This run uses the ASAP7 PDK with modified .lib files. The gates' delay, capacitance and power values were changed, so the results differ from those of the original ASAP7. The other PDK files (.lef, .gds, wire RC) are unchanged.

<file path="src/rtl/fifo_flops_pkg.sv">
// Shared defaults and pointer helper for the flop-based FIFO.
// Optional error flags are enabled by defining FIFO_FLOPS_ERR_EN.
package fifo_flops_pkg;

  localparam int unsigned DEFAULT_DEPTH = 16;
  localparam int unsigned DEFAULT_BITS  = 8;

  // Advance a circular-buffer index, wrapping depth-1 back to 0.
  function automatic int unsigned ptr_inc(input int unsigned ptr, input int unsigned depth);
    return (ptr == depth - 1) ? 0 : ptr + 1;
  endfunction

endpackage

</file>
<file path="src/rtl/fifo_flops_ptr.sv">
// Wrapping index register for the flop FIFO; advances by one when inc is set.
module fifo_flops_ptr
  import fifo_flops_pkg::*;
#(
  parameter int unsigned DEPTH = DEFAULT_DEPTH,
  localparam int unsigned PW   = (DEPTH > 1) ? $clog2(DEPTH) : 1
) (
  input  logic          clk,
  input  logic          rst,
  input  logic          inc,
  output logic [PW-1:0] ptr
);

  logic [PW-1:0] ptr_q, ptr_d;

  always_comb begin
    ptr_d = ptr_q;
    if (inc) ptr_d = PW'(ptr_inc(32'(ptr_q), DEPTH));
  end

  always_ff @(posedge clk) begin
    if (rst) ptr_q <= '0;
    else     ptr_q <= ptr_d;
  end

  assign ptr = ptr_q;

endmodule

</file>
<file path="src/rtl/fifo_flops.sv">
// Synchronous first-word-fall-through FIFO on a flop array.
// Define FIFO_FLOPS_ERR_EN to add sticky ovf/udf error outputs.
module fifo_flops
  import fifo_flops_pkg::*;
#(
  parameter int unsigned DEPTH = DEFAULT_DEPTH,
  parameter int unsigned BITS  = DEFAULT_BITS
) (
  input  logic            clk,
  input  logic            rst,
  input  logic [BITS-1:0] Din,
  output logic [BITS-1:0] Dout,
  input  logic            push,
  input  logic            pop,
  output logic            full,
  output logic            pndng
`ifdef FIFO_FLOPS_ERR_EN
  ,
  output logic            ovf,
  output logic            udf
`endif
);

  localparam int unsigned PW = (DEPTH > 1) ? $clog2(DEPTH) : 1;
  localparam int unsigned CW = $clog2(DEPTH + 1);

  logic [BITS-1:0] mem_q [DEPTH];
  logic [CW-1:0]   count_q, count_d;
  logic [PW-1:0]   wr_ptr, rd_ptr;
  logic            push_ok, pop_ok;

  assign pop_ok  = pop && (count_q != '0);
  // A simultaneous pop frees a slot, so a push into a full FIFO is still accepted.
  assign push_ok = push && ((count_q < CW'(DEPTH)) || pop_ok);

  fifo_flops_ptr #(
    .DEPTH(DEPTH)
  ) u_wr_ptr (
    .clk(clk),
    .rst(rst),
    .inc(push_ok),
    .ptr(wr_ptr)
  );

  fifo_flops_ptr #(
    .DEPTH(DEPTH)
  ) u_rd_ptr (
    .clk(clk),
    .rst(rst),
    .inc(pop_ok),
    .ptr(rd_ptr)
  );

  always_ff @(posedge clk) begin
    if (rst) begin
      for (int i = 0; i < int'(DEPTH); i++) mem_q[i] <= '0;
    end else if (push_ok) begin
      mem_q[wr_ptr] <= Din;
    end
  end

  always_comb begin
    count_d = count_q;
    if (push_ok && !pop_ok)      count_d = count_q + CW'(1);
    else if (pop_ok && !push_ok) count_d = count_q - CW'(1);
  end

  always_ff @(posedge clk) begin
    if (rst) count_q <= '0;
    else     count_q <= count_d;
  end

  assign full  = (count_q == CW'(DEPTH));
  assign pndng = (count_q != '0);
  assign Dout  = pndng ? mem_q[rd_ptr] : '0;

`ifdef FIFO_FLOPS_ERR_EN
  logic ovf_q, udf_q;

  always_ff @(posedge clk) begin
    if (rst) begin
      ovf_q <= 1'b0;
      udf_q <= 1'b0;
    end else begin
      if (push && !push_ok) ovf_q <= 1'b1;
      if (pop && !pop_ok)   udf_q <= 1'b1;
    end
  end

  assign ovf = ovf_q;
  assign udf = udf_q;
`endif

endmodule

</file>
<file path="config.mk">
export PLATFORM = asap7
export DESIGN_NAME = fifo_flops
export DESIGN_NICKNAME = d
export VERILOG_FILES = /design/src/rtl/fifo_flops_pkg.sv /design/src/rtl/fifo_flops_ptr.sv /design/src/rtl/fifo_flops.sv
export SDC_FILE = /design/constraint.sdc
export NUM_CORES = 1
export LEC_CHECK = 0
export BUFFER_PORTS_ARGS = -buffer_cell BUFx2_ASAP7_75t_R
export CAP_MARGIN = 5
export CORE_ASPECT_RATIO = 1.4
export CORE_MARGIN = 1
export CORE_UTILIZATION = 45
export CORNER = TC
export DETAILED_ROUTE_END_ITERATION = 8
export GPL_TIMING_DRIVEN = 0
export PLACE_DENSITY = 0.75
export SYNTH_ARGS = -nofsm -noshare
export SYNTH_HDL_FRONTEND = slang
export SYNTH_SLANG_ARGS = --single-unit
export TC_NLDM_LIB_FILES = /design/modified/asap7sc7p5t_AO_RVT_TT_nldm_211120.lib /design/modified/asap7sc7p5t_INVBUF_RVT_TT_nldm_220122.lib /design/modified/asap7sc7p5t_OA_RVT_TT_nldm_211120.lib /design/modified/asap7sc7p5t_SIMPLE_RVT_TT_nldm_211120.lib /design/modified/asap7sc7p5t_SEQ_RVT_TT_nldm_220123.lib
</file>
<file path="constraint.sdc">
# times in ps, capacitances in fF
create_clock -name clk -period 359 [get_ports clk]
set_input_delay 71.8 -clock clk [delete_from_list [all_inputs] [get_ports clk]]
set_output_delay 71.8 -clock clk [all_outputs]
set_load 2 [all_outputs]
</file>
<file path="asap7_excerpts/config.mk">
# Excerpt of asap7/config.mk
# A value set with ?= is a default, which the design's own settings replace.
export DONT_USE_CELLS          = *x1p*_ASAP7* *xp*_ASAP7*
export DONT_USE_CELLS          += SDF* ICG*
export MIN_ROUTING_LAYER       ?= M2
export MIN_CLK_ROUTING_LAYER   ?= M4
export MAX_ROUTING_LAYER       ?= M7
</file>
<file path="asap7_excerpts/tech.lef">
# Excerpt of asap7/lef/asap7_tech_1x_201209.lef
LAYER M1
  TYPE ROUTING ;
  DIRECTION VERTICAL ;
  PITCH 0.036 ;
  WIDTH 0.018 ;
END M1
LAYER M2
  TYPE ROUTING ;
  DIRECTION HORIZONTAL ;
  WIDTH 0.018 ;
  PITCH 0.045 0.036 ;
END M2
LAYER M3
  TYPE ROUTING ;
  DIRECTION VERTICAL ;
  PITCH 0.036 ;
  WIDTH 0.018 ;
END M3
LAYER M4
  TYPE ROUTING ;
  DIRECTION HORIZONTAL ;
  PITCH 0.048 ;
  WIDTH 0.024 ;
END M4
LAYER M5
  TYPE ROUTING ;
  DIRECTION VERTICAL ;
  PITCH 0.048 ;
  WIDTH 0.024 ;
END M5
LAYER M6
  TYPE ROUTING ;
  DIRECTION HORIZONTAL ;
  PITCH 0.064 ;
  WIDTH 0.032 ;
END M6
LAYER M7
  TYPE ROUTING ;
  DIRECTION VERTICAL ;
  PITCH 0.064 ;
  WIDTH 0.032 ;
  TYPE ROUTING ;
  DIRECTION VERTICAL ;
END M7
# Excerpt of asap7/lef/asap7sc7p5t_28_R_1x_220121a.lef
SITE asap7sc7p5t
  CLASS CORE ;
  SIZE 0.054 BY 0.270 ;
END asap7sc7p5t
</file>
<file path="asap7_excerpts/setRC.tcl">
# Excerpt of asap7/setRC.tcl
# Resistance in kohm and capacitance in fF, per um of wire. Final timing uses extracted values instead.
set_layer_rc -layer M2 -resistance 4.62311E-02 -capacitance 1.84542E-01
set_layer_rc -layer M3 -resistance 3.63251E-02 -capacitance 1.53955E-01
set_layer_rc -layer M4 -resistance 2.03083E-02 -capacitance 1.89434E-01
set_layer_rc -layer M5 -resistance 1.93005E-02 -capacitance 1.71593E-01
set_layer_rc -layer M6 -resistance 1.18619E-02 -capacitance 1.76146E-01
set_layer_rc -layer M7 -resistance 1.25311E-02 -capacitance 1.47030E-01
set_wire_rc -signal -resistance 3.23151E-02 -capacitance 1.73323E-01
set_wire_rc -clock -resistance 5.13971E-02 -capacitance 1.44549E-01
</file>
<file path="asap7_excerpts/modified/cells.lib">
/* modified .lib (not the original values) */
/* An excerpt, not the whole library; the values are the modified ones that the flow read. It holds,
   for a selection of cell families, the type with the most total area after synthesis of run 1.
   Some cells of the worst setup path after layout of run 1 are included. Some of that path's arcs
   have their delay table, with only the index points near the path's slews and loads. Of an arc's
   conditions, only those that set its delay on the path are kept. The other tables are samples, cut
   to their first index points. Units and nominal conditions, the same in each file, are given once.
   Other cells, attributes and tables are omitted. */
/* /design/modified/asap7sc7p5t_AO_RVT_TT_nldm_211120.lib (modified) */
library (asap7sc7p5t_AO_RVT_TT_nldm_211120) {
  delay_model : table_lookup;
  capacitive_load_unit (1,ff);
  leakage_power_unit : "1pW";
  time_unit : "1ps";
  voltage_unit : "1V";
  input_threshold_pct_fall : 50;
  input_threshold_pct_rise : 50;
  nom_voltage : 0.7;
  output_threshold_pct_fall : 50;
  output_threshold_pct_rise : 50;
  slew_lower_threshold_pct_fall : 10;
  slew_lower_threshold_pct_rise : 10;
  slew_upper_threshold_pct_fall : 90;
  slew_upper_threshold_pct_rise : 90;
  lu_table_template (delay_template_7x7_x1) {
    variable_1 : input_net_transition;
    variable_2 : total_output_net_capacitance;
  }
  cell (AO21x2_ASAP7_75t_R) {
    area : 0.10206;
    leakage_power () {
      value : 186.877;
    }
    pin (Y) {
      direction : output;
      function : "(A1 * A2) + (B)";
      timing () {
        related_pin : "A1";
        timing_sense : positive_unate;
        timing_type : combinational;
        cell_rise (delay_template_7x7_x1) {
          index_1 ("5, 10");
          index_2 ("1.44, 2.88, 5.76");
          values ( \
            "23.3268, 27.5356, 34.8428", \
            "24.6446, 28.846, 36.154" \
          );
        }
      }
    }
    pin (A1) {
      direction : input;
      capacitance : 0.511832;
      rise_capacitance : 0.511832;
      fall_capacitance : 0.504865;
    }
    pin (A2) {
      direction : input;
      capacitance : 0.526056;
      rise_capacitance : 0.526056;
      fall_capacitance : 0.525686;
    }
    pin (B) {
      direction : input;
      capacitance : 0.52665;
      rise_capacitance : 0.51999;
      fall_capacitance : 0.52665;
    }
  }
}
/* /design/modified/asap7sc7p5t_INVBUF_RVT_TT_nldm_220122.lib (modified) */
library (asap7sc7p5t_INVBUF_RVT_TT_nldm_211120) {
  lu_table_template (delay_template_7x7_x1) {
    variable_1 : input_net_transition;
    variable_2 : total_output_net_capacitance;
  }
  cell (BUFx2_ASAP7_75t_R) {
    area : 0.0729;
    leakage_power () {
      value : 207.368;
    }
    pin (Y) {
      direction : output;
      function : "A";
      timing () {
        related_pin : "A";
        timing_sense : positive_unate;
        timing_type : combinational;
        cell_fall (delay_template_7x7_x1) {
          index_1 ("10, 20");
          index_2 ("1.44, 2.88");
          values ( \
            "16.7281, 19.2765", \
            "19.7825, 22.2599" \
          );
        }
      }
    }
    pin (A) {
      direction : input;
      capacitance : 0.55565;
      rise_capacitance : 0.55565;
      fall_capacitance : 0.555599;
    }
  }
  cell (BUFx3_ASAP7_75t_R) {
    area : 0.08748;
    pin (Y) {
      direction : output;
      function : "A";
      timing () {
        related_pin : "A";
        timing_sense : positive_unate;
        timing_type : combinational;
        cell_fall (delay_template_7x7_x1) {
          index_1 ("20, 40");
          index_2 ("5.76, 11.52, 23.04");
          values ( \
            "23.2174, 28.6152, 39.1443", \
            "28.5669, 34.1257, 44.5556" \
          );
        }
      }
    }
    pin (A) {
      direction : input;
      capacitance : 0.654774;
      rise_capacitance : 0.654774;
      fall_capacitance : 0.654749;
    }
  }
  cell (BUFx5_ASAP7_75t_R) {
    area : 0.11664;
    pin (Y) {
      direction : output;
      function : "A";
      timing () {
        related_pin : "A";
        timing_sense : positive_unate;
        timing_type : combinational;
        cell_fall (delay_template_7x7_x1) {
          index_1 ("20, 40");
          index_2 ("5.76, 11.52, 23.04");
          values ( \
            "25.4008, 29.3783, 36.2624", \
            "31.234, 35.2092, 42.0845" \
          );
        }
      }
    }
    pin (A) {
      direction : input;
      capacitance : 0.654989;
      rise_capacitance : 0.654989;
      fall_capacitance : 0.654548;
    }
  }
  cell (INVx1_ASAP7_75t_R) {
    area : 0.04374;
    leakage_power () {
      value : 50.6472;
    }
    pin (Y) {
      direction : output;
      function : "!A";
      timing () {
        related_pin : "A";
        timing_sense : negative_unate;
        timing_type : combinational;
        cell_rise (delay_template_7x7_x1) {
          index_1 ("5, 10");
          index_2 ("0.72, 1.44");
          values ( \
            "5.87108, 8.36506", \
            "7.39446, 9.87351" \
          );
        }
      }
    }
    pin (A) {
      direction : input;
      capacitance : 0.700519;
      rise_capacitance : 0.700519;
      fall_capacitance : 0.700201;
    }
  }
}
/* /design/modified/asap7sc7p5t_OA_RVT_TT_nldm_211120.lib (modified) */
library (asap7sc7p5t_OA_RVT_TT_nldm_211120) {
  lu_table_template (delay_template_7x7_x1) {
    variable_1 : input_net_transition;
    variable_2 : total_output_net_capacitance;
  }
  cell (OA211x2_ASAP7_75t_R) {
    area : 0.11664;
    leakage_power () {
      value : 172.706;
    }
    pin (Y) {
      direction : output;
      function : "(A1 * B * C) + (A2 * B * C)";
      timing () {
        related_pin : "A2";
        timing_sense : positive_unate;
        timing_type : combinational;
        cell_fall (delay_template_7x7_x1) {
          index_1 ("20, 40, 80");
          index_2 ("1.44, 2.88, 5.76");
          values ( \
            "26.8451, 29.8108, 34.5757", \
            "31.8405, 34.7694, 39.5363", \
            "39.9706, 43.0495, 47.9495" \
          );
        }
      }
    }
    pin (A1) {
      direction : input;
      capacitance : 0.580829;
      rise_capacitance : 0.574916;
      fall_capacitance : 0.580829;
    }
    pin (A2) {
      direction : input;
      capacitance : 0.615121;
      rise_capacitance : 0.614815;
      fall_capacitance : 0.615121;
    }
    pin (B) {
      direction : input;
      capacitance : 0.468636;
      rise_capacitance : 0.468636;
      fall_capacitance : 0.461183;
    }
    pin (C) {
      direction : input;
      capacitance : 0.4813;
      rise_capacitance : 0.4813;
      fall_capacitance : 0.471069;
    }
  }
  cell (OA33x2_ASAP7_75t_R) {
    area : 0.1458;
    pin (Y) {
      direction : output;
      function : "(A1 * B1) + (A1 * B2) + (A1 * B3) + (A2 * B1) + (A2 * B2) + (A2 * B3) + (A3 * B1) + (A3 * B2) + (A3 * B3)";
      timing () {
        related_pin : "B1";
        timing_sense : positive_unate;
        timing_type : combinational;
        when : "(A1 * !A2 * !A3 * !B2 * !B3)";
        cell_fall (delay_template_7x7_x1) {
          index_1 ("10, 20");
          index_2 ("1.44, 2.88");
          values ( \
            "28.8118, 32.3294", \
            "30.1835, 33.6958" \
          );
        }
      }
    }
    pin (A1) {
      direction : input;
      capacitance : 0.613746;
      rise_capacitance : 0.612448;
      fall_capacitance : 0.613746;
    }
    pin (A2) {
      direction : input;
      capacitance : 0.578138;
      rise_capacitance : 0.577938;
      fall_capacitance : 0.578138;
    }
    pin (A3) {
      direction : input;
      capacitance : 0.655025;
      rise_capacitance : 0.655025;
      fall_capacitance : 0.645367;
    }
    pin (B1) {
      direction : input;
      capacitance : 0.653146;
      rise_capacitance : 0.645223;
      fall_capacitance : 0.653146;
    }
    pin (B2) {
      direction : input;
      capacitance : 0.630078;
      rise_capacitance : 0.622521;
      fall_capacitance : 0.630078;
    }
    pin (B3) {
      direction : input;
      capacitance : 0.696231;
      rise_capacitance : 0.696231;
      fall_capacitance : 0.696218;
    }
  }
}
/* /design/modified/asap7sc7p5t_SIMPLE_RVT_TT_nldm_211120.lib (modified) */
library (asap7sc7p5t_SIMPLE_RVT_TT_nldm_211120) {
  lu_table_template (delay_template_7x7_x1) {
    variable_1 : input_net_transition;
    variable_2 : total_output_net_capacitance;
  }
  power_lut_template (power_template_7x7_x1) {
    variable_1 : input_transition_time;
    variable_2 : total_output_net_capacitance;
  }
  cell (AND3x1_ASAP7_75t_R) {
    area : 0.08748;
    leakage_power () {
      value : 140.056;
    }
    pin (Y) {
      direction : output;
      function : "(A * B * C)";
      timing () {
        related_pin : "B";
        timing_sense : positive_unate;
        timing_type : combinational;
        cell_fall (delay_template_7x7_x1) {
          index_1 ("10, 20");
          index_2 ("0.72, 1.44");
          values ( \
            "19.4685, 22.6508", \
            "23.5124, 26.7018" \
          );
        }
      }
      internal_power () {
        related_pin : "C";
        rise_power (power_template_7x7_x1) {
          index_1 ("5, 10");
          index_2 ("0.72, 1.44");
          values ( \
            "0.0913423, 0.0953268", \
            "0.0883386, 0.0921405" \
          );
        }
      }
    }
    pin (A) {
      direction : input;
      capacitance : 0.595653;
      rise_capacitance : 0.594993;
      fall_capacitance : 0.595653;
    }
    pin (B) {
      direction : input;
      capacitance : 0.558545;
      rise_capacitance : 0.558545;
      fall_capacitance : 0.546512;
    }
    pin (C) {
      direction : input;
      capacitance : 0.557813;
      rise_capacitance : 0.557813;
      fall_capacitance : 0.54467;
    }
  }
  cell (FAx1_ASAP7_75t_R) {
    area : 0.20412;
    leakage_power () {
      value : 324.649;
    }
    pin (CON) {
      direction : output;
      function : "(!A * !B) + (!A * !CI) + (!B * !CI)";
      timing () {
        related_pin : "A";
        timing_sense : negative_unate;
        timing_type : combinational;
        cell_rise (delay_template_7x7_x1) {
          index_1 ("5, 10, 20");
          index_2 ("0.72, 1.44, 2.88");
          values ( \
            "18.2635, 23.6211, 34.2776", \
            "19.7848, 25.1935, 35.8369", \
            "22.507, 27.9089, 38.5947" \
          );
        }
      }
    }
    pin (SN) {
      direction : output;
      function : "(A * B * !CI) + (A * !B * CI) + (!A * B * CI) + (!A * !B * !CI)";
    }
    pin (A) {
      direction : input;
      capacitance : 1.97312;
      rise_capacitance : 1.96915;
      fall_capacitance : 1.97312;
    }
    pin (B) {
      direction : input;
      capacitance : 2.15645;
      rise_capacitance : 2.15553;
      fall_capacitance : 2.15645;
    }
    pin (CI) {
      direction : input;
      capacitance : 1.61402;
      rise_capacitance : 1.61168;
      fall_capacitance : 1.61402;
    }
  }
  cell (NAND2x1_ASAP7_75t_R) {
    area : 0.08748;
    leakage_power () {
      value : 104.921;
    }
    pin (Y) {
      direction : output;
      function : "(!A) + (!B)";
      timing () {
        related_pin : "A";
        timing_sense : negative_unate;
        timing_type : combinational;
        cell_rise (delay_template_7x7_x1) {
          index_1 ("5, 10");
          index_2 ("0.72, 1.44");
          values ( \
            "9.33939, 12.0072", \
            "10.8833, 13.6386" \
          );
        }
      }
    }
    pin (A) {
      direction : input;
      capacitance : 1.17832;
      rise_capacitance : 1.17832;
      fall_capacitance : 1.13523;
    }
    pin (B) {
      direction : input;
      capacitance : 1.17849;
      rise_capacitance : 1.17672;
      fall_capacitance : 1.17849;
    }
  }
  cell (NOR2x1_ASAP7_75t_R) {
    area : 0.08748;
    leakage_power () {
      value : 117.35;
    }
    pin (Y) {
      direction : output;
      function : "(!A * !B)";
      timing () {
        related_pin : "A";
        timing_sense : negative_unate;
        timing_type : combinational;
        cell_rise (delay_template_7x7_x1) {
          index_1 ("5, 10, 20");
          index_2 ("0.72, 1.44");
          values ( \
            "7.69181, 10.017", \
            "8.93795, 11.2815", \
            "10.9165, 13.5242" \
          );
        }
      }
      internal_power () {
        related_pin : "B";
        rise_power (power_template_7x7_x1) {
          index_1 ("5, 10");
          index_2 ("0.72, 1.44");
          values ( \
            "0.189307, 0.193017", \
            "0.183305, 0.189014" \
          );
        }
      }
    }
    pin (A) {
      direction : input;
      capacitance : 1.0314;
      rise_capacitance : 0.992655;
      fall_capacitance : 1.0314;
    }
    pin (B) {
      direction : input;
      capacitance : 1.0477;
      rise_capacitance : 1.0477;
      fall_capacitance : 1.04515;
    }
  }
  cell (OR2x2_ASAP7_75t_R) {
    area : 0.08748;
    leakage_power () {
      value : 223.777;
    }
    pin (Y) {
      direction : output;
      function : "(A) + (B)";
      timing () {
        related_pin : "A";
        timing_sense : positive_unate;
        timing_type : combinational;
        cell_rise (delay_template_7x7_x1) {
          index_1 ("5, 10");
          index_2 ("1.44, 2.88");
          values ( \
            "21.3067, 25.1918", \
            "23.3383, 27.2418" \
          );
        }
      }
    }
    pin (A) {
      direction : input;
      capacitance : 0.506717;
      rise_capacitance : 0.495458;
      fall_capacitance : 0.506717;
    }
    pin (B) {
      direction : input;
      capacitance : 0.520764;
      rise_capacitance : 0.520764;
      fall_capacitance : 0.519559;
    }
  }
  cell (XOR2x2_ASAP7_75t_R) {
    area : 0.16038;
    leakage_power () {
      value : 349.371;
    }
    pin (Y) {
      direction : output;
      function : "(A * !B) + (!A * B)";
      timing () {
        related_pin : "A";
        timing_sense : positive_unate;
        timing_type : combinational;
        when : "!B";
        cell_rise (delay_template_7x7_x1) {
          index_1 ("5, 10");
          index_2 ("1.44, 2.88");
          values ( \
            "23.0693, 26.9818", \
            "24.2774, 28.1872" \
          );
        }
      }
    }
    pin (A) {
      direction : input;
      capacitance : 0.745878;
      rise_capacitance : 0.679709;
      fall_capacitance : 0.745878;
    }
    pin (B) {
      direction : input;
      capacitance : 0.787345;
      rise_capacitance : 0.787345;
      fall_capacitance : 0.781113;
    }
  }
}
/* /design/modified/asap7sc7p5t_SEQ_RVT_TT_nldm_220123.lib (modified) */
library (asap7sc7p5t_SEQ_RVT_TT_nldm_220123) {
  lu_table_template (delay_template_7x7) {
    variable_1 : input_net_transition;
    variable_2 : total_output_net_capacitance;
  }
  power_lut_template (passive_power_template_7x1) {
    variable_1 : input_transition_time;
  }
  cell (DFFHQNx1_ASAP7_75t_R) {
    area : 0.2916;
    leakage_power () {
      value : 346.903;
    }
    pin (QN) {
      direction : output;
      function : "IQN";
      timing () {
        related_pin : "CLK";
        timing_sense : non_unate;
        timing_type : rising_edge;
        cell_fall (delay_template_7x7) {
          index_1 ("10, 20");
          index_2 ("1.44, 2.88, 5.76");
          values ( \
            "54.4612, 63.1104, 76.0342", \
            "57.865, 66.5125, 79.4395" \
          );
        }
      }
    }
    pin (CLK) {
      direction : input;
      capacitance : 0.441504;
      rise_capacitance : 0.441254;
      fall_capacitance : 0.441504;
      internal_power () {
        when : "(!D * !QN)";
        fall_power (passive_power_template_7x1) {
          index_1 ("5, 10");
          values ( \
            "0.745988, 0.741527" \
          );
        }
      }
    }
    pin (D) {
      direction : input;
      capacitance : 0.519704;
      rise_capacitance : 0.519704;
      fall_capacitance : 0.516807;
    }
    ff (IQN,IQNN) {
      clocked_on : "CLK";
      next_state : "!D";
    }
  }
}
</file>
Results with the modified .lib:
## Word level (Yosys, flattened, before mapping)

Memory sizes are Yosys's and may differ from the RTL's. A register that Yosys moved wholly into a read port is not among the register bits.
Index checks and enable logic that the tools add are counted.

| storage, ports and cells | value |
|---|---|
| memories kept | 1 |
| output and inout bits | 10 |
| RAM bits | 128 |
| bits of input ports | 12 |
| register bits after elaboration | 13 |
| word-level logic and storage cells | 37 |

Memories:

| name | words | bits a word | read ports | clocked after Yosys merged registers in | write ports | line | text |
|---|---|---|---|---|---|---|---|
| mem_q | 16 | 8 | 1 | 1 | 16 | fifo_flops.sv:27 | `logic [BITS-1:0] mem_q [DEPTH];` |

| cells by class | value |
|---|---|
| magnitude comparators | 1 |
| reduce and logical (&&, ||, !) cells | 10 |
| eq/ne operators | 3 |
| muxes and demuxes | 15 |
| add/subtract/negate cells | 4 |

Operator list:

| operator | count |
|---|---|
| $mux 4 | 5 |
| $mux 8 | 2 |
| $mux 5 | 2 |
| $add 4x1->4 const B | 2 |
| $eq 4x4->1 const B | 2 |
| $reduce_or 8->1 | 1 |
| $mux 1 | 6 |
| $add 5x1->5 const B | 1 |
| $eq 5x5->1 const B | 1 |
| $lt 5x5->1 const B | 1 |
| $reduce_bool 5->1 | 1 |
| $sub 5x1->5 const B | 1 |
| $logic_and 1x1->1 | 4 |
| $logic_not 1->1 | 2 |
| $reduce_bool 2->1 | 1 |
| $logic_or 1x1->1 | 1 |

## Depth between registers and ports, before layout

Gate-level depths: netlist of run 1.

| depth | value |
|---|---|
| word-level depth | 9 |
| gate-level depth with buffers | 10 |
| mapped depth without buffers | 9 |

## Modules after synthesis

A second synthesis of run 1 with hierarchy kept.

| unflattened totals | value |
|---|---|
| cells, all modules | 838 |
| area total of the unflattened synthesis | 108.184 µm² |

Modules (own cells, without submodules):

| module | times used | cells each | area each (µm²) |
|---|---|---|---|
| fifo_flops | 1 | 794 | 102.410 |
| fifo_flops_ptr | 2 | 22 | 2.887 |

## Worst setup path before layout of run 1

Ideal clock, no wire load.

| timing path | value |
|---|---|
| kind | register -> register |
| start point | register count_q[0] |
| end point | register count_q[3] |
| data required time | 352.7 ps |
| data arrival time | 356.5 ps |
| stages on the path, launching flop included | 10 |
| setup time | 6.3 ps |
| slack | -3.9 ps |
| path buffers | 0 |
| cell sequence | DFFHQNx1 -> AND4x1 -> OAI21x1 -> INVx1 -> FAx1 -> FAx1 -> INVx1 -> OR4x1 -> OA211x2 -> AO21x1 |

| between the ends | value |
|---|---|
| cells in the longest elaborated chain, start to end | 7 |

RTL lines:

| item | line | text |
|---|---|---|
| start: declaration | fifo_flops.sv:28 | `logic [CW-1:0] count_q, count_d;` |
| start signal: assignment | fifo_flops.sv:70 | `else count_q <= count_d;` |
| parallel branches: the longest is 7 deep, another holds $lt 5x5->1 | n/a |  |

Several ways; the timed one is not identified. The select of a mux whose other input is x is not followed.
A chain may end at the register's enable or synchronous reset.

## The excerpt's cells in the synthesized netlist of run 1

Instances and area:

| cell | count | area of all instances (µm²) |
|---|---|---|
| DFFHQNx1 | 145 | 42.282 |
| AND3x1 | 126 | 11.022 |
| NOR2x1 | 116 | 10.148 |
| AO21x2 | 78 | 7.961 |
| OA211x2 | 68 | 7.932 |
| NAND2x1 | 73 | 6.386 |
| BUFx2 | 57 | 4.155 |
| INVx1 | 81 | 3.543 |
| OA33x2 | 16 | 2.333 |
| BUFx3 | 12 | 1.050 |
| OR2x2 | 5 | 0.437 |
| FAx1 | 2 | 0.408 |
| XOR2x2 | 2 | 0.321 |
| BUFx5 | 1 | 0.117 |
| types not in the excerpt (19) | 122 | 14.580 |
| all cells | 904 | 112.674 |

## Worst setup path after layout of run 1, arc by arc

Extracted parasitics: loads include the wires, and delays are computed at the effective capacitance, not at the whole load.

| start of the path | value |
|---|---|
| kind | register -> output |
| launch clock arrival | 69.9 ps |

Arcs:

| cell | arc | edges | wire delay to the input (ps) | input transition (ps) | load capacitance (fF) | arc delay (ps) | output arrival (ps) |
|---|---|---|---|---|---|---|---|
| DFFHQNx1 | CLK -> QN | rise -> fall | 0.0 | 12.1 | 2.20 | 59.6 | 129.6 |
| BUFx5 | A -> Y | fall -> fall | 0.1 | 32.1 | 14.09 | 32.9 | 162.6 |
| BUFx3 | A -> Y | fall -> fall | 4.1 | 26.7 | 9.61 | 27.7 | 194.4 |
| OA211x2 | A2 -> Y | fall -> fall | 1.6 | 24.1 | 1.51 | 27.9 | 224.0 |
| OA33x2 | B1 -> Y | fall -> fall | 0.3 | 11.8 | 1.50 | 29.1 | 253.4 |
| AND3x1 | B -> Y | fall -> fall | 0.2 | 12.9 | 1.27 | 23.0 | 276.6 |
| BUFx2 | A -> Y | fall -> fall | 0.2 | 14.7 | 2.18 | 19.4 | 296.2 |

| end of the path | value |
|---|---|
| data arrival time | 296.4 ps |
| data required time | 287.2 ps |
| slack | -9.2 ps |

Results with the modified .lib:
==> impl_metrics.yaml, run 1 <==
finish:
  fin_util_pct: 50.0
  n_fill_cell: 1294
  fin_nets: 962
  multi_input_area_um2: 59.5
  drive_above_1_share_pct: 36.4
  layout.area.seq_um2: 42.3
  diodes: 0
  syn2layout_area_growth_pct: 10.2
  mostFrequentLayoutCell: "DFFHQNx1"
  final_cell_mix: "DFFHQNx1 (142), AND3x1 (126), NOR2x1 (116), INVx1 (79), AO21x2 (78)"
clock_network:
  cts_tree: "built"
  insertion_delay_ps: 71
  cts.sinks: 145
  clk_pin_slew_ps: 12
  hold_buffers: 0
  htreeDepth: 4
  root_buffer: "BUFx4"
  cts_made_buffers: 17
  clock_path_buffers: 2
drt:
  highest_layer: "M5"
  via_count: 8495
  wire_per_inst_um: 2.54
  viasPerCell: 7.74
  routedLengthm2_um: 915
  ant_nets: 0
  route.detailed.drc: 0
  dr.pass1.iters: 4
  m3_length_um: 1540
  wl_m4_um: 246
  drt_iter0_markers: 219
  wl_um: 2780
power:
  switching_share_pct: 26.9
  p_switching_mw: 0.437
  seqPwrFrac_pct: 42.4
  ir_drop_mv: 4.36
  power_leakage_nw: 170
  pwr-share-comb_pct: 27.3
  power_density_nw_per_um2: 13100
  clkPwrFrac_pct: 30.3
  internal_power_mw: 1.19
setup_path:
  cp_max_fo: 10
  cp-end-kind: "output pin"
  arrival_ps: 296
  timing.critical_path.required_ps: 287
  reg2reg_depth: 9
  worstSetupStartpointType: "flop"
  crit_type: "reg2out"
synth:
  ys_seq_elements: 145
  synth_cell_types: 33
  syn_area_um2: 113
  synthCells: 904
  yosys.area.top_type_share_pct: 37.5
  synthArstFlopShare_pct: 0
  synth_nets: 918
  yosysSeqAreaShare_pct: 37.5
  synth_warnings: 1
  avgSynthCellArea_um2: 0.125
  netlist_top_cells_area: "DFFHQNx1 (38%), AND3x1 (9.8%), NOR2x1 (9.0%)"
  synth_ff_type: "DFFHQNx1"
  yosysTopAreaCell: "DFFHQNx1"
grt:
  grt_max_degree: 17
  overflow: 0
  grt_pass1_vias: 7494
  track_usage_pct: 10.6
  grt_pass1_wl_um: 4090
timing:
  setup_ws_ps: -9.17
  hold_ws_ps: 40.0
  finalSetupViolCount: 8
  final-max-slew-violation-count: 0
  max-slew-margin-rel_pct: 75.3
  worst_pin_slew_ps: 79.0
  rsz0062_at_grt: "true"
  finalHoldViolCount: 0
  period_needed_ps: 368
  max_freq_mhz: 2720
  skew_ps: 4.82
  fin_crit_sh_pct: 103
floorplanning:
  fp.dieH_um: 20.7
  pin_count: 22
  core_um2: 248
  rows: 69
  dieArea_um2: 319
  initial_core_util_pct: 45.3
  die_w_um: 15.4
placed_design:
  dp_hpwl_um: 2010
  gp_congestion: 0.648
  numPortBuffers: 19
hold_path:
  holdPathStages: 3
  min_path_type: "in2reg"
flow_run:
  maxCapViolCount: 0
run_status:
  failed_checks: "setup timing"
  status: "finished with violations"
-- metrics by stage --
stage	total power, mW	setup TNS [ps]	cell area [um2]	instances	worst slack [ps]
after global placement	1.09	-23.3	118	1061	-23.3
after floorplan	1.01	-3.85	113	904	-3.85
after detailed placement	1.09	-24.2	118	1061	-24.2
after CTS	1.62	-29.2	124	1097	-4.62
after global routing	1.66	-124	124	1097	-17.7
final	1.63	-53.0	124	1097	-9.17
-- critical path, stage by stage, from the launching register on --
cell,delay [ps]
DFFHQNx1,60
BUFx5,33
BUFx3,28
OA211x2,28
OA33x2,29
AND3x1,23
BUFx2,19
-- routing by layer --
layer	global-route usage [%]	vias up
M5	3.01	0
M6	0	0
M3	24.4	583
M7	0	-
M2	21.5	4675
M1	-	3171
M4	2.07	66
-- cells by family (layout without fill, tap and decap cells) --
kind of cell / after synthesis / count (layout) / share of synthesized area [%]
flip-flops: 145 / 145 / 37.5
AO/OA/AOI/OAI: 232 / 232 / 22.3
adder cells (fa/ha/maj): 2 / 2 / 0.362
buffers and inverters: 163 / 218 / 9.65
AND/OR/NAND/NOR: 360 / 360 / 29.9
XOR/XNOR: 2 / 2 / 0.285
-- cell usage after synthesis (4+ instances only) --
master	count
DFFHQNx1	145
OA33x2	16
AO32x1	8
AO21x2	78
OAI21x1	12
BUFx2	57
OA211x2	68
AND5x2	5
BUFx6f	7
INVx1	81
OR3x1	4
AND2x2	7
NAND2x1	73
AND3x1	126
NOR2x1	116
OA21x2	9
BUFx3	12
AO21x1	39
OR2x2	5
NAND2x2	14
-- area by class of cell --
class	count	share of cell area, %
flip-flops and latches	145	34.1
clock buffers	19	2.99
multi-input cells	596	47.9
clock inverters	11	0.587
inverters	82	2.95
well taps	138	3.24
plain buffers	81	6.65
repair buffers	25	1.60
-- flip-flops by register name (all words and copies together), names as in the netlist, named ones only --
name and count:
count_q 5, u_wr_ptr.ptr 4, u_rd_ptr.ptr 4, mem_q 128
-- path summary, 6_finish.rpt --
kind	start	end	slack, ps
worst max-delay path	flop	Dout[4]	-9
worst min-delay path	pop	count_q[4]$_SDFFE_PP0P_	40
worst max register to register	count_q[0]$_SDFFE_PP0P_	count_q[3]$_SDFFE_PP0P_	16
worst min register to register	mem_q[3][0]$_SDFFCE_PN0P_	mem_q[3][0]$_SDFFCE_PN0P_	63
-- repair_timing --
action	4_1_cts	5_1_grt
setup buffers	6	0
endpoints found under the setup margin	9	8
resized for setup	43	3
pin swaps	7	0
-- power groups by stage --
stage	Clock (mW)	Sequential, mW	Combinational [mW]
after floorplan	0	0.705	0.302
after global placement	0	0.708	0.378
after detailed placement	0	0.709	0.379
after CTS	0.495	0.691	0.435
after global routing	0.508	0.691	0.456
final	0.494	0.691	0.444
Power figures use the tool's default switching activity.
==> inputs of run 2 (changes only) <==
--- a/config.mk
+++ b/config.mk
@@ -5,6 +5,7 @@
 export SDC_FILE = /design/constraint.sdc
 export NUM_CORES = 1
 export LEC_CHECK = 0
+export ABC_AREA = 1
 export BUFFER_PORTS_ARGS = -buffer_cell BUFx2_ASAP7_75t_R
 export CAP_MARGIN = 5
 export CORE_ASPECT_RATIO = 1.4
Results with the modified .lib:
==> impl_metrics.yaml, run 2 <==
synth:
  synth_common_cells: "DFFHQNx1 (145), OAI21x1 (89), OAI22x1 (81), NAND3x1 (64), AO21x1 (55)"
  synth_warnings: 1
  yosys.area.top_type_share_pct: 38.8
  synth_nets: 769
  synth_cell_types: 35
  synth_ff_type: "DFFHQNx1"
  post-synth-top-count-cell: "DFFHQNx1"
  yosysTopAreaCell: "DFFHQNx1"
  synthArstFlopShare_pct: 0
  yosysSeqAreaShare_pct: 38.8
  synthCells: 755
  syn_area_um2: 109
  netlist_top_cells_area: "DFFHQNx1 (39%), OAI22x1 (11%), OAI21x1 (9.5%)"
  ys_seq_elements: 145
  avgSynthCellArea_um2: 0.144
clock_network:
  clk_pin_slew_ps: 16
  cts.sinks: 145
  htreeDepth: 4
  insertion_delay_ps: 71
  cts_made_buffers: 17
  root_buffer: "BUFx4"
  clock_path_buffers: 2
  cts_tree: "built"
setup_path:
  worstSetupStartpointType: "flop"
  timing.critical_path.required_ps: 287
  slowest_stage: "DFFHQNx1"
  path_common_cell: "BUFx3"
  arrival_ps: 291
  crit_type: "reg2out"
  cp_max_fo: 4
  cp-end-kind: "output pin"
  critical_path.max_stage_delay_ps: 50
  reg2reg_depth: 11
  worstPathCellList: "BUFx3, BUFx3, BUFx3, NOR2x1, INVx1, OA211x2, OA21x2, NOR2x1, OA21x2, BUFx2"
floorplanning:
  initial_core_util_pct: 45.9
  pin_count: 22
  fp.dieH_um: 20.4
  dieArea_um2: 309
  die_w_um: 15.2
  core_um2: 237
  rows: 67
hold_path:
  holdPathStages: 3
  min_path_type: "in2reg"
grt:
  grt_pass1_wl_um: 3680
  grt_max_degree: 17
  overflow: 0
  track_usage_pct: 9.82
  grt_pass1_vias: 6526
drt:
  via_count: 7059
  route.detailed.drc: 0
  viasPerCell: 7.50
  wl_um: 2420
  dr.pass1.iters: 4
  ant_nets: 0
  wire_per_inst_um: 2.58
  drt_iter0_markers: 138
finish:
  largest-register: "mem_q"
  final_cell_area_um2: 121
  drive_above_1_share_pct: 29.9
  top_regs: "mem_q (128), count_q (5)"
  diodes: 0
  mostFrequentLayoutCell: "DFFHQNx1"
  largest_reg_flops: 128
  syn2layout_area_growth_pct: 11.0
  multi_input_area_um2: 58.7
  fin_nets: 808
  layout.area.seq_um2: 42.3
  n_fill_cell: 1186
  final_cell_mix: "DFFHQNx1 (144), OAI21x1 (89), OAI22x1 (81), NAND3x1 (64), AO21x1 (55)"
run_status:
  failed_checks: "setup timing"
  status: "finished with violations"
timing:
  hold_ws_ps: 35.8
  worst_pin_slew_ps: 122
  max-slew-margin-rel_pct: 62.0
  period_needed_ps: 363
  fin_crit_sh_pct: 101
  max_freq_mhz: 2750
  final-max-slew-violation-count: 0
  rsz0062_at_grt: "true"
  finalSetupViolCount: 7
  finalHoldViolCount: 0
  skew_ps: 4.91
  setup_ws_ps: -4.11
placed_design:
  dp_hpwl_um: 1830
  gp_congestion: 0.603
  post_dp_cell_area_um2: 114
  numPortBuffers: 12
power:
  power_density_nw_per_um2: 15600
  power_leakage_nw: 142
  ir_drop_mv: 4.84
flow_run:
  maxCapViolCount: 0
-- run 2: layout make-up --
| cell class | instances | area share [%] |
|---|---|---|
| Buffer | 51 | 4.56 |
| Clock buffer | 17 | 2.78 |
| Clock inverter | 15 | 1.13 |
| Inverter | 74 | 3.05 |
| Multi-Input combinational cell | 484 | 48.5 |
| Sequential cell | 145 | 35.0 |
| Tap cell | 134 | 3.23 |
| Timing Repair Buffer | 21 | 1.76 |
-- run 2: what timing repair did --
item / CTS / global route
setup buffers: 7 / 0
hold buffers: 0 / 0
setup endpoints to repair: 9 / 8
pin swaps: 8 / 3
gates cloned: 2 / 0
gates resized for setup: 48 / 13
-- run 2: cells by family after synthesis --
family,synth area share (%)
buffers and inverters,7.49
AOI/OAI and AO/OA,32.3
adders and majority gates,0.374
and+or+nand+nor,20.6
DFF,38.8
xor gates and xnor gates,0.455
-- run 2: worst paths after layout --
| path | slack [ps] | from | end |
|---|---|---|---|
| setup / recovery | -4 | flop | Dout[7] |
| hold / removal | 36 | Din[7] | mem_q[9][7]$_SDFFCE_PN0P_ |
| setup reg to reg | 18 | count_q[0]$_SDFFE_PP0P_ | count_q[3]$_SDFFE_PP0P_ |
| hold reg to reg | 51 | mem_q[12][1]$_SDFFCE_PN0P_ | mem_q[12][1]$_SDFFCE_PN0P_ |
-- run 2: metal layers --
layer / wire length [um] / part of all wire (%) / global-route usage (%) / vias to the layer above
M1: - / - / - / 2708
M6: 0 / 0 / 0 / 0
M4: 178 / 7.3 / 1.90 / 36
M5: 40 / 1.7 / 2.31 / 0
M7: 0 / 0 / 0 / -
M2: 863 / 36 / 20.6 / 4007
M3: 1340 / 55 / 22.4 / 308
-- run 2: stage by stage --
step	util [%]	cells	TNS [ps]	worst slack, ps	power [mW]
floorplan	-	755	0	14.2	1.21
global placement	47.9	901	-6.29	-6.29	1.31
detailed placement	47.9	901	-8.98	-8.98	1.31
finish	51.0	941	-14.1	-4.11	1.89
global route	51.0	941	-89.9	-12.7	1.92
CTS	50.8	941	-40.8	-7.02	1.87
-- run 2: worst max-delay path: cells and delay by family, from the launching register on --
family | cells | cell delay [ps]
buffers and inverters | 5 | 90
AO/OA/AOI/OAI | 3 | 61
flip-flops | 1 | 50
AND/OR/NAND/NOR | 2 | 17
-- run 2: power breakdown --
part / leakage, nW / internal [mW] / switching (mW)
registers: 48.2 / 0.673 / 0.0257
clock network: 9.27 / 0.295 / 0.215
logic: 84.5 / 0.320 / 0.358
total: 142 / 1.29 / 0.598
==> inputs of run 3 (changes only) <==
==> constraint.sdc (replaced) <==
# times in ps, capacitances in fF
create_clock -name clk -period 359 [get_ports clk]
set_input_delay 35.9 -clock clk [delete_from_list [all_inputs] [get_ports clk]]
set_output_delay 35.9 -clock clk [all_outputs]
set_load 2 [all_outputs]
Results with the modified .lib:
==> impl_metrics.yaml, run 3 (synthesis gave the netlist of run 2 again) <==
finish:
  drive_above_1_share_pct: 29.3
  syn2layout_area_growth_pct: 9.09
  largest-register: "mem_q"
  diodes: 0
  fin_nets: 804
  largest_reg_flops: 128
  final_cell_mix: "DFFHQNx1 (144), OAI21x1 (89), OAI22x1 (81), NAND3x1 (64), AO21x1 (55)"
  layoutNonFillerInstCount: 937
  top_regs: "mem_q (128), count_q (5)"
  mostFrequentLayoutCell: "DFFHQNx1"
timing:
  skew_ps: 4.91
  final-max-slew-violation-count: 0
  setup_ws_ps: 9.99
  max-slew-margin-rel_pct: 62.4
  rsz0062_at_grt: "false"
  timing.setup.tns_ps: 0
  period_needed_ps: 349
  finalSetupViolCount: 0
  max_freq_mhz: 2870
  finalHoldViolCount: 0
  fin_crit_sh_pct: 97.2
  worst_pin_slew_ps: 120
setup_path:
  cp-end-kind: "output pin"
  path_common_cell: "BUFx2"
  worstPathCellList: "BUFx2, BUFx2, AO21x1, OAI22x1, OAI21x1, NOR2x1, OA21x2, BUFx2"
  cp_max_fo: 10
  worstSetupStartpointType: "flop"
  cpLargestDelayFamily: "buffers and inverters"
  critical_path.max_stage_delay_ps: 62
  crit_type: "reg2out"
  arrival_ps: 313
  slowest_stage: "DFFHQNx1"
  crit_buf_inv: 3
  timing.critical_path.required_ps: 323
run_status:
  status: "finished clean"
drt:
  dr.pass1.iters: 4
  m3_length_um: 1330
  drt_iter0_markers: 134
  viasPerCell: 7.57
  wire_per_inst_um: 2.56
  wl_um: 2400
  ant_nets: 0
  via_count: 7089
  wl_m4_um: 172
  routedLengthm2_um: 863
  route.detailed.drc: 0
power:
  power_leakage_nw: 135
  power_density_nw_per_um2: 15200
  ir_drop_mv: 4.87
clock_network:
  cts.sinks: 145
  insertion_delay_ps: 71
  cts_made_buffers: 17
  clock_path_buffers: 2
  root_buffer: "BUFx4"
  clk_pin_slew_ps: 13
  cts_tree: "built"
  htreeDepth: 4
grt:
  grt_max_degree: 17
  grt_pass1_vias: 6472
  overflow: 0
  track_usage_pct: 9.73
  grt_pass1_wl_um: 3650
placed_design:
  post-place-ws_ps: -8.98
  numPortBuffers: 12
  dp_hpwl_um: 1830
  gp_congestion: 0.603
  dp_cells: 901
floorplanning:
  initial_core_util_pct: 45.9
  rows: 67
  pin_count: 22
  dieArea_um2: 309
  die_w_um: 15.2
  core_um2: 237
  fp.dieH_um: 20.4
hold_path:
  min_path_type: "in2reg"
flow_run:
  maxCapViolCount: 0
-- run 3: worst min-delay path, delay by kind of cell --
family / cells / cell delay, ps
simple gates: 1 / 20
buf+inv: 1 / 22
compound gates: 1 / 6
-- run 3: metal layers --
| metal | part of all wire [%] | up-vias | global-route usage, % |
|---|---|---|---|
| M1 | - | 2700 | - |
| M5 | 1.6 | 0 | 2.31 |
| M7 | 0 | - | 0 |
| M3 | 55 | 320 | 22.2 |
| M2 | 36 | 4030 | 20.3 |
| M4 | 7.2 | 39 | 1.94 |
| M6 | 0 | 0 | 0 |
-- run 3: through the flow --
| step | utilization [%] | cell area (um2) | hold WS [ps] | power (mW) |
|---|---|---|---|---|
| 3_3_place_gp | 47.9 | 114 | 50.7 | 1.31 |
| 6_report | 50.1 | 119 | 3.16 | 1.81 |
| 3_5_place_dp | 47.9 | 114 | 51.0 | 1.31 |
| 2_1_floorplan | - | 109 | 49.2 | 1.21 |
| 4_1_cts | 50.0 | 119 | 1.56 | 1.81 |
| 5_1_grt | 50.1 | 119 | 0.833 | 1.85 |
-- run 3: cell type report --
| cell class | count | area (um2) |
|---|---|---|
| Timing Repair Buffer | 16 | 1.21 |
| Clock inverter | 15 | 1.37 |
| Inverter | 74 | 3.65 |
| Fill cell | 1183 | 118 |
| Multi-Input combinational cell | 484 | 58.6 |
| Clock buffer | 17 | 3.37 |
| Sequential cell | 145 | 42.3 |
| Buffer | 52 | 4.56 |
| Tap cell | 134 | 3.91 |
-- run 3: final timing paths --
check / from / end / slack [ps] / cells past startpoint
worst max-delay path: flop / Dout[4] / 10 / 8
worst min-delay path: Din[0] / mem_q[5][0]$_SDFFCE_PN0P_ / 3 / 3
worst max register to register: count_q[0]$_SDFFE_PP0P_ / count_q[3]$_SDFFE_PP0P_ / 18 / 11
worst min register to register: mem_q[6][0]$_SDFFCE_PN0P_ / mem_q[6][0]$_SDFFCE_PN0P_ / 51 / 1
-- run 3: repair_timing --
action                                 CTS  global route
setup buffers                            1             2
setup endpoints to repair                2             8
pin swaps                                2             0
gates resized for setup                  1             3
endpoints found under the hold margin    3             0
hold buffers                             1             0
-- run 3: where the power goes --
| group | total, mW | internal, mW | switching [mW] |
|---|---|---|---|
| combinational | 0.603 | 0.256 | 0.347 |
| clock | 0.509 | 0.295 | 0.214 |
| sequential | 0.699 | 0.673 | 0.0265 |
